$ cat src/rtl/mem_arbiter.sv
// Shares one single-port big-endian RAM between the fetch and load/store ports.
// It uses alternating-priority arbitration and turns byte stores into a read-modify-write pair.
module mem_arbiter #(
    parameter bit DATA_FIRST = 1'b1
) (
    input  logic        clk,
    input  logic        rst,
    input  logic        if_req,
    input  logic [31:0] if_addr,
    output logic [31:0] if_rdata,
    output logic        if_valid,
    input  logic        d_req,
    input  logic        d_we,
    input  logic        d_byte,
    input  logic [31:0] d_addr,
    input  logic [31:0] d_wdata,
    output logic [31:0] d_rdata,
    output logic        d_valid,
    output logic [31:0] ram_ad,
    output logic [31:0] ram_d,
    output logic        ram_we,
    input  logic [31:0] ram_q
);

    localparam int unsigned AW = 32;
    localparam int unsigned DW = 32;
    localparam int unsigned BW = 8;

    typedef enum logic [1:0] {
        IDLE = 2'd0,
        RMW  = 2'd1,
        ACK  = 2'd2
    } state_t;

    state_t          state;
    state_t          next_state;
    logic            owner_d;
    logic            last_d;
    logic [AW-1:0]   lat_addr;
    logic [BW-1:0]   lat_wdata;
    logic            lat_we;
    logic            lat_byte;
    logic            grant_if;
    logic            grant_d;

    // Arbitration, next state and RAM/requester outputs for the current cycle.
    // RAM-side outputs are combinational so the address is presented in the issue cycle.
    always_comb begin
        next_state = state;
        grant_if   = 1'b0;
        grant_d    = 1'b0;
        ram_ad     = '0;
        ram_d      = '0;
        ram_we     = 1'b0;
        if_valid   = 1'b0;
        if_rdata   = '0;
        d_valid    = 1'b0;
        d_rdata    = '0;

        unique case (state)
            IDLE: begin
                if (if_req && d_req) begin
                    grant_d  = ~last_d;
                    grant_if = last_d;
                end else begin
                    grant_d  = d_req;
                    grant_if = if_req;
                end
                if (grant_d) begin
                    ram_ad = d_addr;
                    if (d_we && !d_byte) begin
                        ram_we = 1'b1;
                        ram_d  = d_wdata;
                    end
                    next_state = (d_we && d_byte) ? RMW : ACK;
                end else if (grant_if) begin
                    ram_ad     = if_addr;
                    next_state = ACK;
                end
            end
            RMW: begin
                ram_ad     = lat_addr;
                ram_we     = 1'b1;
                ram_d      = {lat_wdata, ram_q[DW-BW-1:0]};
                next_state = ACK;
            end
            ACK: begin
                ram_ad = lat_addr;
                if (owner_d) begin
                    d_valid = 1'b1;
                    if (!lat_we) begin
                        d_rdata = lat_byte ? {(DW-BW)'(0), ram_q[DW-1:DW-BW]} : ram_q;
                    end
                end else begin
                    if_valid = 1'b1;
                    if_rdata = ram_q;
                end
                next_state = IDLE;
            end
            default: next_state = IDLE;
        endcase

        // Reset silences every output, including a write already in progress.
        if (rst) begin
            ram_ad   = '0;
            ram_d    = '0;
            ram_we   = 1'b0;
            if_valid = 1'b0;
            if_rdata = '0;
            d_valid  = 1'b0;
            d_rdata  = '0;
        end
    end

    // State register plus the transaction latched at grant time.
    always_ff @(posedge clk) begin
        if (rst) begin
            state     <= IDLE;
            owner_d   <= 1'b0;
            last_d    <= ~DATA_FIRST;
            lat_addr  <= '0;
            lat_wdata <= '0;
            lat_we    <= 1'b0;
            lat_byte  <= 1'b0;
        end else begin
            state <= next_state;
            if (grant_d) begin
                owner_d   <= 1'b1;
                last_d    <= 1'b1;
                lat_addr  <= d_addr;
                lat_wdata <= d_wdata[BW-1:0];
                lat_we    <= d_we;
                lat_byte  <= d_byte;
            end else if (grant_if) begin
                owner_d   <= 1'b0;
                last_d    <= 1'b0;
                lat_addr  <= if_addr;
                lat_wdata <= '0;
                lat_we    <= 1'b0;
                lat_byte  <= 1'b0;
            end
        end
    end

endmodule

$ cat config.mk
export PLATFORM = ihp-sg13g2
export DESIGN_NAME = mem_arbiter
export DESIGN_NICKNAME = d
export VERILOG_FILES = /design/src/rtl/mem_arbiter.sv
export SDC_FILE = /design/constraint.sdc
export NUM_CORES = 1
export LEC_CHECK = 0
export ABC_AREA = 1
export BUFFER_PORTS_ARGS = -buffer_cell sg13g2_buf_2
export CAP_MARGIN = 20
export CORE_MARGIN = 30
export CORE_UTILIZATION = 35
export DETAILED_ROUTE_END_ITERATION = 12
export GPL_TIMING_DRIVEN = 0
export RECOVER_POWER = 100
export SLEW_MARGIN = 20
export SYNTH_ARGS = -nofsm -noshare
export SYNTH_HDL_FRONTEND = slang
export SYNTH_SLANG_ARGS = --single-unit
$ cat constraint.sdc
create_clock -name clk -period 1.1 [get_ports clk]
set_input_delay 0.055 -clock clk [delete_from_list [all_inputs] [get_ports clk]]
set_output_delay 0.055 -clock clk [all_outputs]
set_load 0.02 [all_outputs]
## After elaboration in Yosys (flattened, before gate mapping)

Index checks and enable logic that the tools add are counted.

- Output and inout bits: 131
- Flip-flop bits (word level): 45
- Input port bits: 134
- Logic and storage cells: 61

- Bitwise logic cells: 1
- Multiplexer cells: 44
- Equal/unequal tests: 3
- Reductions and logical operators: 7

Operators with widths:

| cell | count |
|---|---|
| 2-to-1 mux 32 bit | 16 |
| case mux 32 bit (2 select lines) | 2 |
| 2-to-1 mux 1 bit | 19 |
| 2-to-1 mux 8 bit | 2 |
| 2-to-1 mux 2 bit | 3 |
| case mux 2 bit (2 select lines) | 1 |
| logical AND 1 bit | 3 |
| inequality test 3 bit (second input constant) | 1 |
| equality test 2 x 1 -> 1 bit (second input constant) | 1 |
| equality test 2 bit (second input constant) | 1 |
| logical NOT 2 bit | 1 |
| case mux 1 bit (2 select lines) | 1 |
| nonzero test 2 bit | 1 |
| OR reduction 2 bit | 1 |
| logical NOT 1 bit | 1 |
| inverter 1 bit | 1 |

## Logic depth before layout (Yosys ltp)

Gate-level depths: netlist of the first run.

- Depth after elaboration: 7
- Depth in mapped cells: 9
- Gate-level depth less buffers: 7

## Worst setup path before layout of the first run

OpenSTA, ideal clock, no wires.

- Path type: register to output
- Start: register state[1]
- End: output d_rdata[11]
- Required time: 1.045 ns
- Buffers on the path: 3
- Arrival time: 0.983 ns
- Cell stages (with the launch flop): 9
- Slack: 0.062 ns
- Cells stage by stage: dfrbpq_1 > nand2_2 > nor3_2 > nand2b_2 > buf_4 > nand2b_1 > buf_4 > buf_16 > nor2_2

- Cells in the longest elaborated chain, start to end: 3

RTL lines:

| element | RTL line | RTL |
|---|---|---|
| start, declared | 35 | `state_t state;` |
| start signal, assigned | 126 | `state <= next_state;` |
| equality test 2 bit | 60 | `unique case (state)` |
| 2-to-1 mux 32 bit | 60 |  |
| 2-to-1 mux 32 bit | 104 | `if (rst) begin` |
| end, declared | 17 | `output logic [31:0] d_rdata,` |

Every way passes these cells.

## Worst setup path after layout of the first run

- Start: register state[0]
- End: output ram_d[3]

- Cells in the longest elaborated chain, start to end: 3
- Elaborated cells between the ends (all ways): 4
- Classes of those cells: eq/ne: 1; mux: 2; reduce/logical: 1

RTL lines:

| element | RTL line | RTL |
|---|---|---|
| equality test 2 x 1 -> 1 bit / logical NOT 2 bit (equally long branches) | 60 |  |
| case mux 32 bit (2 select lines) * | 60 |  |
| 2-to-1 mux 32 bit * | 104 |  |
| end, declared | 20 | `output logic [31:0] ram_d,` |

Every way passes the cells marked *; elsewhere a longest branch is shown, timed or not.

==> key figures, run 1 <==
Synth
  – Most frequently used flop master after synthesis: dfrbpq_1
  – Synthesized flop and latch total: 45
  – Number of distinct library cell variants in the gate-level netlist after synthesis: 23
  – Total standard cell area after synthesis: 0.00729 mm2
  – Fraction of the yosys area taken by sequential cells: 30.2%
  – Synthesized instance count: 582
  – Synthesized area divided by synthesized cell count: 12.5 um2
  – Synthesis Warnings: 1

Final layout
  – P&R area growth vs syn: 107%
  – Fillcell total: 884
  – Post-route non-filler standard cell count: 1039
  – Final-stage net count: 1172
  – Commonest cells after routing, fill and taps aside: 187 x buf_2, 134 x buf_8, 95 x buf_1
  – Most common library cell in the layout ignoring fill and taps: buf_2
  – Fraction of final layout cells with drive strength greater than 1: 67.0%
  – Antenna fix cells: 0

Route
  – Wire length on Metal4: 559 um
  – Total length of routed wires: 32.8 mm
  – Routed wire per std cell: 31.6 um
  – Total via count in the routed design: 5497
  – Metal2 wire length: 16.9 mm
  – First-iteration detailed-routing DRC count: 237
  – Number of design rule violations left after detail routing: 0
  – Post-route antenna net violation count: 0
  – First-pass detailed-route iteration total: 4
  – Sum of Metal3 wire segment lengths after detailed routing: 15.3 mm
  – Ratio of routed vias to standard cells: 5.29

Critical path
  – Critical path's top delay family: buffers and inverters
  – Reg-to-reg critical path endpoint: lat_addr[18]$_SDFFE_PP0P_
  – Largest stage delay, worst path: 0.21 ns
  – Worst r2r src: state[0]$_SDFFE_PP0P_
  – Critical path required time: 1.04 ns
  – Largest fanout on the critical path: 8
  – CP arrival: 1.28 ns
  – CP Buf/Inv Count: 6
  – Crit path from: state[0]$_SDFFE_PP0P_
  – FF-to-FF path depth: 12
  – Startpoint type of the worst setup path: flip-flop
  – Cells along the critical path: nor2_2 > buf_2 > inv_4 > nor3_2 > buf_8 > buf_16 > buf_16 > nand3_1 > a21oi_1 > buf_2
  – Worst R2R Setup Slack: -0.09 ns
  – Critical Setup Path Class: flip-flop to primary output
  – Type of destination of the critical path: primary output
  – Cell with the largest stage delay on the worst path: dfrbpq_2

Timing
  – Clock Skew: 0.00395 ns
  – Hold Vio Cnt, Final: 0
  – Max-slew violation count: 0
  – Hold Worst Slack: 0.0707 ns
  – Finish-stage setup viols: 163
  – Unrepaired setup endpoints after global routing: true
  – Post-route clock period utilization: 121%
  – Worst-case headroom to the max-slew limit: 89.1%
  – Transition time at the pin with the least slew margin: 0.274 ns
  – Pins over their fanout limit: 0
  – Final Critical Period: 1.33 ns
  – Fin worst setup slack: -0.235 ns
  – FMAX: 749 MHz

Clocking
  – Clk Tree Root Cell: buf_8
  – Number of buffers on the longest clock path: 2
  – Insertion delay to the later sink of the worst-skew pair: 0.17 ns
  – H-tree level count: 3
  – Total clock sinks: 45
  – Clock buffer count from CTS: 9
  – Clock edge transition at the registers on the reported setup and hold paths: 0.03 ns
  – CTS tree: done

Die
  – Ports placed on the boundary: 265
  – Core area: 0.0207 mm2
  – Chip Height: 204 um
  – Inserted tap cell count: 0
  – Total die area: 0.0418 mm2
  – Chip Width: 204 um
  – Initial Utilization: 35.3%
  – Row count: 38

Worst hold path
  – Worst Hold Path Cells: 3
  – Type of the worst min-delay path: input pin to flip-flop
  – End point of the worst hold path: lat_byte$_SDFFE_PP0P_
  – Worst Min Path Start: d_byte

Global routing
  – Total global routing track utilization: 9.11%
  – Global-route congestion overflow total: 0
  – Wire length of the first global-routing pass: 42.0 mm
  – Vias in the first global route: 5435
  – Antenna violations before repair: 0
  – Largest net degree at the start of global routing: 9

Power and ir drop
  – Post-layout total power: 5.87 mW
  – Worst ir drop on vdd: 14.5 mV
  – Power density of the placed cells: 388 mW/mm2
  – Leakage: 556 nW

Place
  – PortBufs: 263
  – HPWL after DPL: 23.5 mm
  – Final estimated routing congestion in global placement: 0.639
  – DP Worst Slack: -0.372 ns
  – Placed cell count: 932

Outcome
  – Violations in the final reports: negative setup slack
  – Result of the run: complete, but fails checks

Run
  – Max Cap Violations: 0
[synth_stat cells (5+ instances only)]
library cell   n  area, um2
a21oi_1       76        689
a21oi_2       40        581
buf_1         22        160
buf_16         6        272
buf_2          9       81.6
buf_4          5       72.6
dfrbpq_1      45       2200
inv_1         30        163
nand2_1       97        704
nand2_2       41        446
nand3_1       33        299
nor2_1        63        457
nor2_2        25        272
nor2b_1       73        662
[metal layers]
layer	share of wire (%)	global-route usage (%)	vias to the layer above
Metal5	0.19	0	-
Metal4	1.7	0.0842	7
Metal3	47	16.0	132
Metal2	51	20.8	2590
Metal1	-	-	2768
[report_power, final]
part	switching (mW)	internal, mW	total, mW
registers	0.0718	2.39	2.46
clock network	0.440	0.610	1.05
logic	1.00	1.36	2.36
total	1.52	4.35	5.87
[how the worst max path moves through the flow]
stage | to | slack [ns] | cells past startpoint
2_1_floorplan | d_rdata[11] | 0.06 | 8
3_3_place_gp | ram_ad[30] | -0.06 | 8
3_5_place_dp | d_rdata[23] | -0.37 | 11
4_1_cts | d_rdata[13] | -0.24 | 11
5_1_grt | ram_d[3] | -0.34 | 10
6_report | ram_d[3] | -0.23 | 10
[metrics by stage]
step / util, % / area, um2 / TNS (ns)
2_1_floorplan: - / 7610 / 0
3_3_place_gp: 48.3 / 10000 / -1.33
3_5_place_dp: 49.8 / 10300 / -25.67
4_1_cts: 64.5 / 13300 / -19.21
5_1_grt: 73.1 / 15100 / -34.90
6_report: 73.1 / 15100 / -22.04
[timing repair]
action,CTS,global route
resized for setup,304,216
endpoints found under the setup margin,169,175
hold buffers,0,0
setup buffers,106,29
pin swaps,80,65
[cells by family (layout without fill, tap and decap cells)]
logic type / count (synthesis) / after routing / synth area share (%)
other cells: 1 / 45 / 0.0995
buf+inv: 80 / 493 / 12.1
simple gates: 340 / 340 / 40.2
flops: 45 / 45 / 30.2
compound gates: 116 / 116 / 17.4
[registers in the layout, indices dropped and copies added, names as in the netlist]
register	cells
lat_wdata	8
lat_byte	1
state	2
lat_addr	32
last_d	1
lat_we	1
[worst min-delay path, stage by stage]
cell     delay, ns
buf_2         0.07
nand2_2       0.04
a21oi_2       0.05
[cell type report]
class | instances | area, um2 | area share [%]
Timing Repair Buffer | 408 | 6190 | 41.0
Inverter | 34 | 220 | 1.45
Clock inverter | 3 | 16.3 | 0.108
Multi-Input combinational cell | 456 | 5080 | 33.6
Buffer | 39 | 862 | 5.70
Tie cell | 45 | 327 | 2.16
Clock buffer | 9 | 212 | 1.40
Sequential cell | 45 | 2210 | 14.6
(Power assumes the default switching activity.)
==> inputs of run 2 (changes only) <==
Settings changed: ABC_AREA 1 to default, BUFFER_PORTS_ARGS -buffer_cell sg13g2_buf_2 to -buffer_cell sg13g2_buf_1, PLACE_DENSITY from default to 0.69.
==> key figures, run 2 <==
Route
  – Routed wire per std cell: 37.9 um (+20%)
  – Wire length on Metal4: 3.17 mm (+470%)
  – First-pass detailed-route iteration total: 5 (+1)
  – Number of design rule violations left after detail routing: 0 (unchanged)
  – Total length of routed wires: 33.4 mm (+1.7%)
  – Metal2 wire length: 15.4 mm (-8.6%)
  – Ratio of routed vias to standard cells: 6.06 (+15%)
  – Post-route antenna net violation count: 0 (unchanged)
  – Total via count in the routed design: 5347 (-2.7%)
  – Sum of Metal3 wire segment lengths after detailed routing: 14.8 mm (-3.6%)
  – First-iteration detailed-routing DRC count: 473 (+100%)

Critical path
  – Type of destination of the critical path: primary output
  – Cell occurring most often along the worst timing path: buf_8
  – Largest fanout on the critical path: 5 (-3)
  – Startpoint type of the worst setup path: flip-flop
  – CP arrival: 1.49 ns (+0.21 ns)
  – Critical path required time: 1.04 ns (about the same)
  – Cells along the critical path: inv_1 > or4_1 > buf_8 > nor2_2 > buf_2 > buf_1 > and2_1 > buf_8
  – Critical Setup Path Class: flip-flop to primary output
  – Cell with the largest stage delay on the worst path: or4_1
  – Largest stage delay, worst path: 0.26 ns (+0.05 ns)

Clocking
  – Post-CTS Hold Buffers: 0 (unchanged)
  – H-tree level count: 3 (unchanged)
  – CTS tree: done
  – Number of buffers on the longest clock path: 2 (unchanged)
  – Clock edge transition at the registers on the reported setup and hold paths: 0.05 ns (+0.02 ns)
  – Clk Tree Root Cell: buf_4
  – Clock buffer count from CTS: 9 (unchanged)
  – Total clock sinks: 45 (unchanged)
  – Insertion delay to the later sink of the worst-skew pair: 0.24 ns (+0.07 ns)

Global routing
  – Vias in the first global route: 5000 (-8.0%)
  – Wire length of the first global-routing pass: 43.3 mm (+3.2%)
  – Global-route congestion overflow total: 0 (unchanged)
  – Antenna violations before repair: 0 (unchanged)
  – Total global routing track utilization: 11.3% (+2.2 points)
  – Largest net degree at the start of global routing: 11 (+2)

Synth
  – Fraction of the yosys area taken by sequential cells: 38.6% (+8.4 points)
  – Synthesized instance count: 445 (-24%)
  – Top cell type's share of synthesized area: 38.6% (+8.4 points)
  – Top cell types by occurrence after synthesis: 75 x a22oi_1, 73 x a21oi_1, 66 x nand2_1
  – Total standard cell area after synthesis: 0.00571 mm2 (-22%)
  – Synthesized area divided by synthesized cell count: 12.8 um2 (+2.4%)
  – Cell taking the most area after synthesis: dfrbpq_1
  – Most area-consuming cells after synthesis: dfrbpq_1 39%, a22oi_1 14%, a21oi_1 12%, and2_1 9.2%, nand2_1 8.4%
  – Most common cell in the synthesized netlist: a22oi_1
  – Most frequently used flop master after synthesis: dfrbpq_1
  – Synthesis Warnings: 1 (unchanged)
  – Synthesized flop and latch total: 45 (unchanged)
  – Number of distinct library cell variants in the gate-level netlist after synthesis: 23 (unchanged)

Timing
  – Final Critical Period: 1.54 ns (+0.210 ns)
  – Worst-case headroom to the max-slew limit: 89.3% (+0.23 points)
  – Post-route clock period utilization: 140% (+19 points)
  – Transition time at the pin with the least slew margin: 0.268 ns (-0.00588 ns)
  – Pins over their fanout limit: 0 (unchanged)
  – Finish-stage setup viols: 168 (+3.1%)
  – Total Negative Setup Slacks: -40.33 ns (-18.30 ns)
  – FMAX: 648 MHz (-14%)
  – Max-slew violation count: 0 (unchanged)
  – Hold Vio Cnt, Final: 0 (unchanged)
  – Unrepaired setup endpoints after global routing: true
  – Clock Skew: 0.00866 ns (+0.00471 ns)
  – Fin worst setup slack: -0.444 ns (-0.210 ns)

Die
  – Initial Utilization: 36.0% (+0.74 points)
  – Chip Width: 188 um (-8.1%)
  – Ports placed on the boundary: 265 (unchanged)
  – Row count: 33 (-13%)
  – Total die area: 0.0352 mm2 (-16%)
  – Core area: 0.0159 mm2 (-23%)
  – Inserted tap cell count: 0 (unchanged)
  – Chip Height: 188 um (-8.1%)

Place
  – Final estimated routing congestion in global placement: 0.653 (+2.2%)
  – HPWL after DPL: 21.7 mm (-7.7%)
  – Placed cell count: 787 (-16%)
  – PortBufs: 263 (unchanged)
  – Standard cell area after detailed placement: 0.00819 mm2 (-21%)

Final layout
  – Largest reg by FF count: lat_addr
  – Most common library cell in the layout ignoring fill and taps: buf_1
  – Commonest cells after routing, fill and taps aside: 204 x buf_1, 117 x buf_8, 78 x buf_2
  – Regs by FF count: lat_addr x32, lat_wdata x8, state x2
  – Number of flip-flops in the largest register: 32 (unchanged)
  – Fraction of final layout cells with drive strength greater than 1: 34.4% (-33 points)
  – Cell area after layout: 0.0118 mm2 (-22%)
  – P&R area growth vs syn: 107% (about the same)
  – Antenna fix cells: 0 (unchanged)
  – Final-stage net count: 1015 (-13%)
  – Post-route non-filler standard cell count: 882 (-15%)

Power and ir drop
  – Leakage: 412 nW (-26%)
  – Worst ir drop on vdd: 9.86 mV (-32%)
  – Power density of the placed cells: 390 mW/mm2 (+0.51%)

Worst hold path
  – Type of the worst min-delay path: input pin to flip-flop

Outcome
  – Result of the run: complete, but fails checks
  – Violations in the final reports: negative setup slack

Run
  – Max Cap Violations: 0 (unchanged)
run 2: what timing repair did:
item,CTS,global route
setup buffers,82,42
pin swaps,80,53
cloned,0,0
resized for setup,329,127
endpoints found under the setup margin,171,170
run 2: cells by family after synthesis:
family                 Yosys count  share of synthesized area (%)
flip-flops                      45                           38.6
XOR/XNOR                         1                          0.254
AND/OR/NAND/NOR                168                           24.7
AO/OA/AOI/OAI                  151                           26.3
other                            1                          0.127
buffers and inverters           79                           10.0
run 2: worst max-delay path: cells and delay by family, from the launching register on:
kind          cells  cell delay, ns
flops             1            0.22
simple gates      3            0.51
buf+inv           5            0.53
run 2: cell type report:
type,count,area (um2)
Buffer,36,653
Clock buffer,9,131
Clock inverter,3,16.3
Fill cell,651,4030
Inverter,40,243
Multi-Input combinational cell,320,3160
Sequential cell,45,2210
Tie cell,45,327
Timing Repair Buffer,384,5090
run 2: metal layers:
metal   GRT usage [%]  share of wire [%]
Metal2           27.1                 46
Metal3           17.8                 44
Metal4           1.36                9.5
Metal5              0              0.075
run 2: metrics by stage:
stage	setup WS [ns]	hold slack, ns	util (%)	total power, mW
floorplan	0.0387	0.146	-	2.89
global placement	-0.240	0.258	50.0	3.22
detailed placement	-0.466	0.263	51.6	3.29
CTS	-0.326	0.0119	69.5	4.37
global route	-0.498	0.0298	74.6	4.80
finish	-0.444	0.0453	74.6	4.62
run 2: report_power, final:
part / internal, mW / switching (mW)
combinational: 0.773 / 0.746
clock: 0.309 / 0.377
sequential: 2.37 / 0.0464
total: 3.45 / 1.17
run 2: final timing paths:
| path | cells after the start | to | slack [ns] | startpoint |
|---|---|---|---|---|
| setup / recovery | 8 | d_rdata[15] | -0.44 | last_d$_SDFFE_PP0P_ |
| hold reg to reg | 2 | lat_addr[25]$_SDFFE_PP0P_ | 0.30 | lat_addr[25]$_SDFFE_PP0P_ |
| setup reg to reg | 13 | lat_addr[23]$_SDFFE_PP0P_ | -0.34 | state[0]$_SDFFE_PP0P_ |
| hold / removal | 3 | lat_wdata[2]$_SDFFE_PP0P_ | 0.05 | d_wdata[2] |
==> inputs of run 3 (changes only) <==
Settings changed: SETUP_SLACK_MARGIN from default to 0.2, SLEW_MARGIN 20 to 10.
==> key figures, run 3 (synthesized netlist as in run 2, its figures left out) <==
Outcome
  – Result of the run: complete, but fails checks
  – Violations in the final reports: negative setup slack

Critical path
  – Type of destination of the critical path: primary output
  – Critical Setup Path Class: flip-flop to primary output
  – Largest stage delay, worst path: 0.21 ns (-0.05 ns)
  – Cell occurring most often along the worst timing path: buf_1
  – Cells along the critical path: nand2b_1 > buf_1 > nor3_2 > buf_1 > buf_1 > buf_1 > buf_1 > buf_2 > and2_2 > buf_8
  – CP Buf/Inv Count: 7 (+2)
  – CP arrival: 1.49 ns (about the same)
  – Critical path required time: 1.04 ns (about the same)
  – Critical path's top delay family: buffers and inverters
  – Startpoint type of the worst setup path: flip-flop
  – Largest fanout on the critical path: 5 (unchanged)
  – Cell with the largest stage delay on the worst path: dfrbpq_2

Run
  – Max Cap Violations: 0 (unchanged)

Global routing
  – Vias in the first global route: 5120 (+2.4%)
  – Total global routing track utilization: 12.1% (+0.78 points)
  – Antenna violations before repair: 0 (unchanged)
  – Global-route congestion overflow total: 0 (unchanged)
  – Wire length of the first global-routing pass: 45.8 mm (+5.6%)
  – Largest net degree at the start of global routing: 9 (-2)

Die
  – Chip Width: 188 um (unchanged)
  – Core area: 0.0159 mm2 (unchanged)
  – Initial Utilization: 36.0% (unchanged)
  – Total die area: 0.0352 mm2 (unchanged)
  – Ports placed on the boundary: 265 (unchanged)
  – Inserted tap cell count: 0 (unchanged)
  – Row count: 33 (unchanged)
  – Chip Height: 188 um (unchanged)

Route
  – Total length of routed wires: 38.3 mm (+15%)
  – Ratio of routed vias to standard cells: 6.35 (+4.7%)
  – Routed wire per std cell: 41.3 um (+8.9%)
  – Total via count in the routed design: 5897 (+10%)
  – Post-route antenna net violation count: 0 (unchanged)
  – Sum of Metal3 wire segment lengths after detailed routing: 15.6 mm (+5.8%)
  – Number of design rule violations left after detail routing: 0 (unchanged)
  – First-iteration detailed-routing DRC count: 559 (+18%)
  – First-pass detailed-route iteration total: 4 (-1)
  – Metal2 wire length: 17.3 mm (+12%)
  – Wire length on Metal4: 5.37 mm (+69%)

Power and ir drop
  – Combinational share of power: 36.1% (+3.2 points)
  – Total internal power: 3.66 mW (+6.0%)
  – Clock share of power: 15.5% (+0.6 points)
  – Switching part of the total: 26.6% (+1.3 points)
  – Power density of the placed cells: 382 mW/mm2 (-2.1%)
  – Leakage: 384 nW (-6.7%)
  – Worst ir drop on vdd: 5.22 mV (-47%)
  – Register share of total power: 48.5% (-3.7 points)
  – Post-layout total power: 4.98 mW (+7.9%)
  – Switching power: 1.33 mW (+13%)

Timing
  – Hold Vio Cnt, Final: 0 (unchanged)
  – Max-slew violation count: 0 (unchanged)
  – Hold Worst Slack: 0.0104 ns (-0.0349 ns)
  – FMAX: 648 MHz (about the same)
  – Final Critical Period: 1.54 ns (-0.000623 ns)
  – Transition time at the pin with the least slew margin: 0.275 ns (+0.00648 ns)
  – Post-route clock period utilization: 140% (about the same)
  – Clock Skew: 0.0105 ns (+0.00183 ns)
  – Finish-stage setup viols: 169 (+0.60%)
  – Unrepaired setup endpoints after global routing: true
  – Pins over their fanout limit: 0 (unchanged)
  – Fin worst setup slack: -0.444 ns (+0.000623 ns)
  – Worst-case headroom to the max-slew limit: 89.0% (-0.26 points)

Final layout
  – Final-stage net count: 1058 (+4.2%)
  – Antenna fix cells: 0 (unchanged)
  – Commonest cells after routing, fill and taps aside: 244 x buf_1, 156 x buf_8, 75 x a22oi_1
  – Post-route non-filler standard cell count: 929 (+5.3%)
  – Number of flip-flops in the largest register: 32 (unchanged)
  – Regs by FF count: lat_addr x32, lat_wdata x8, state x2
  – P&R area growth vs syn: 128%
  – Area of the multi-input gates: 0.00334 mm2 (+5.5%)
  – Util after Layout: 82.2% (+7.6 points)
  – Largest reg by FF count: lat_addr
  – Fraction of final layout cells with drive strength greater than 1: 40.4% (+6.0 points)
  – Most common library cell in the layout ignoring fill and taps: buf_1
  – Fillcell total: 493 (-24%)
  – Reg area: 0.00221 mm2 (unchanged)

Clocking
  – Number of buffers on the longest clock path: 2 (unchanged)
  – Insertion delay to the later sink of the worst-skew pair: 0.24 ns (about the same)
  – Clock buffer count from CTS: 9 (unchanged)
  – Clock edge transition at the registers on the reported setup and hold paths: 0.06 ns (about the same)
  – CTS tree: done
  – Total clock sinks: 45 (unchanged)
  – H-tree level count: 3 (unchanged)
  – Post-CTS Hold Buffers: 0 (unchanged)
  – Clk Tree Root Cell: buf_4

Place
  – Placed cell count: 788 (+0.13%)
  – Final estimated routing congestion in global placement: 0.658 (+0.69%)
  – PortBufs: 263 (unchanged)
  – HPWL after DPL: 22.1 mm (+2.0%)

Worst hold path
  – Type of the worst min-delay path: input pin to flip-flop
run 3: cell count changes in the layout (fill, tap and decap cells not counted), sizes merged:
cell / previous run / this run
buf: 429 / 476
run 3: worst min-delay path, stage by stage:
cell     delay [ns]
buf_1          0.08
nand2_1        0.04
nor4_1         0.04
run 3: routing by layer:
layer   GRT usage (%)  vias to the layer above  part of all wire, %
Metal5              0                        -                 0.19
Metal1              -                     2479                    -
Metal2           29.4                     2852                   45
Metal4           2.03                       16                   14
Metal3           18.3                      550                   41
run 3: final cells by class:
| type | count | area share [%] |
|---|---|---|
| flip-flops and latches | 45 | 16.9 |
| clock buffers | 13 | 1.22 |
| multi-input cells | 320 | 25.6 |
| repair buffers | 424 | 46.1 |
| plain buffers | 39 | 5.44 |
| inverters | 40 | 2.11 |
| clock inverters | 3 | 0.125 |
| tie cells | 45 | 2.50 |
run 3: timing repair:
action	4_1_cts	5_1_grt
resized for setup	390	111
endpoints found under the setup margin	176	176
pin swaps	65	59
setup buffers	94	31
run 3: per-stage QoR:
stage | setup slack (ns) | setup TNS [ns] | area, um2
4_1_cts | -0.290 | -29.83 | 12100
3_5_place_dp | -0.379 | -34.34 | 8520
3_3_place_gp | -0.165 | -14.60 | 8260
6_report | -0.444 | -44.24 | 13000
2_1_floorplan | 0.0685 | 0 | 6350
5_1_grt | -0.505 | -56.63 | 13000
run 3: power by group through the flow:
stage / Sequential (mW) / Clock [mW] / Combinational, mW
6_report: 2.41 / 0.770 / 1.80
2_1_floorplan: 2.42 / 0 / 0.510
4_1_cts: 2.41 / 0.757 / 1.49
3_3_place_gp: 2.43 / 0 / 0.840
5_1_grt: 2.42 / 0.842 / 1.88
3_5_place_dp: 2.44 / 0 / 0.899
run 3: final timing paths:
check / start / endpoint / slack, ns / cells after the start
max: state[0]$_SDFFE_PP0P_ / if_rdata[31] / -0.44 / 10
min: d_we / state[0]$_SDFFE_PP0P_ / 0.01 / 3
max reg2reg: state[0]$_SDFFE_PP0P_ / lat_addr[13]$_SDFFE_PP0P_ / -0.32 / 12
min reg2reg: lat_addr[1]$_SDFFE_PP0P_ / lat_addr[1]$_SDFFE_PP0P_ / 0.30 / 2
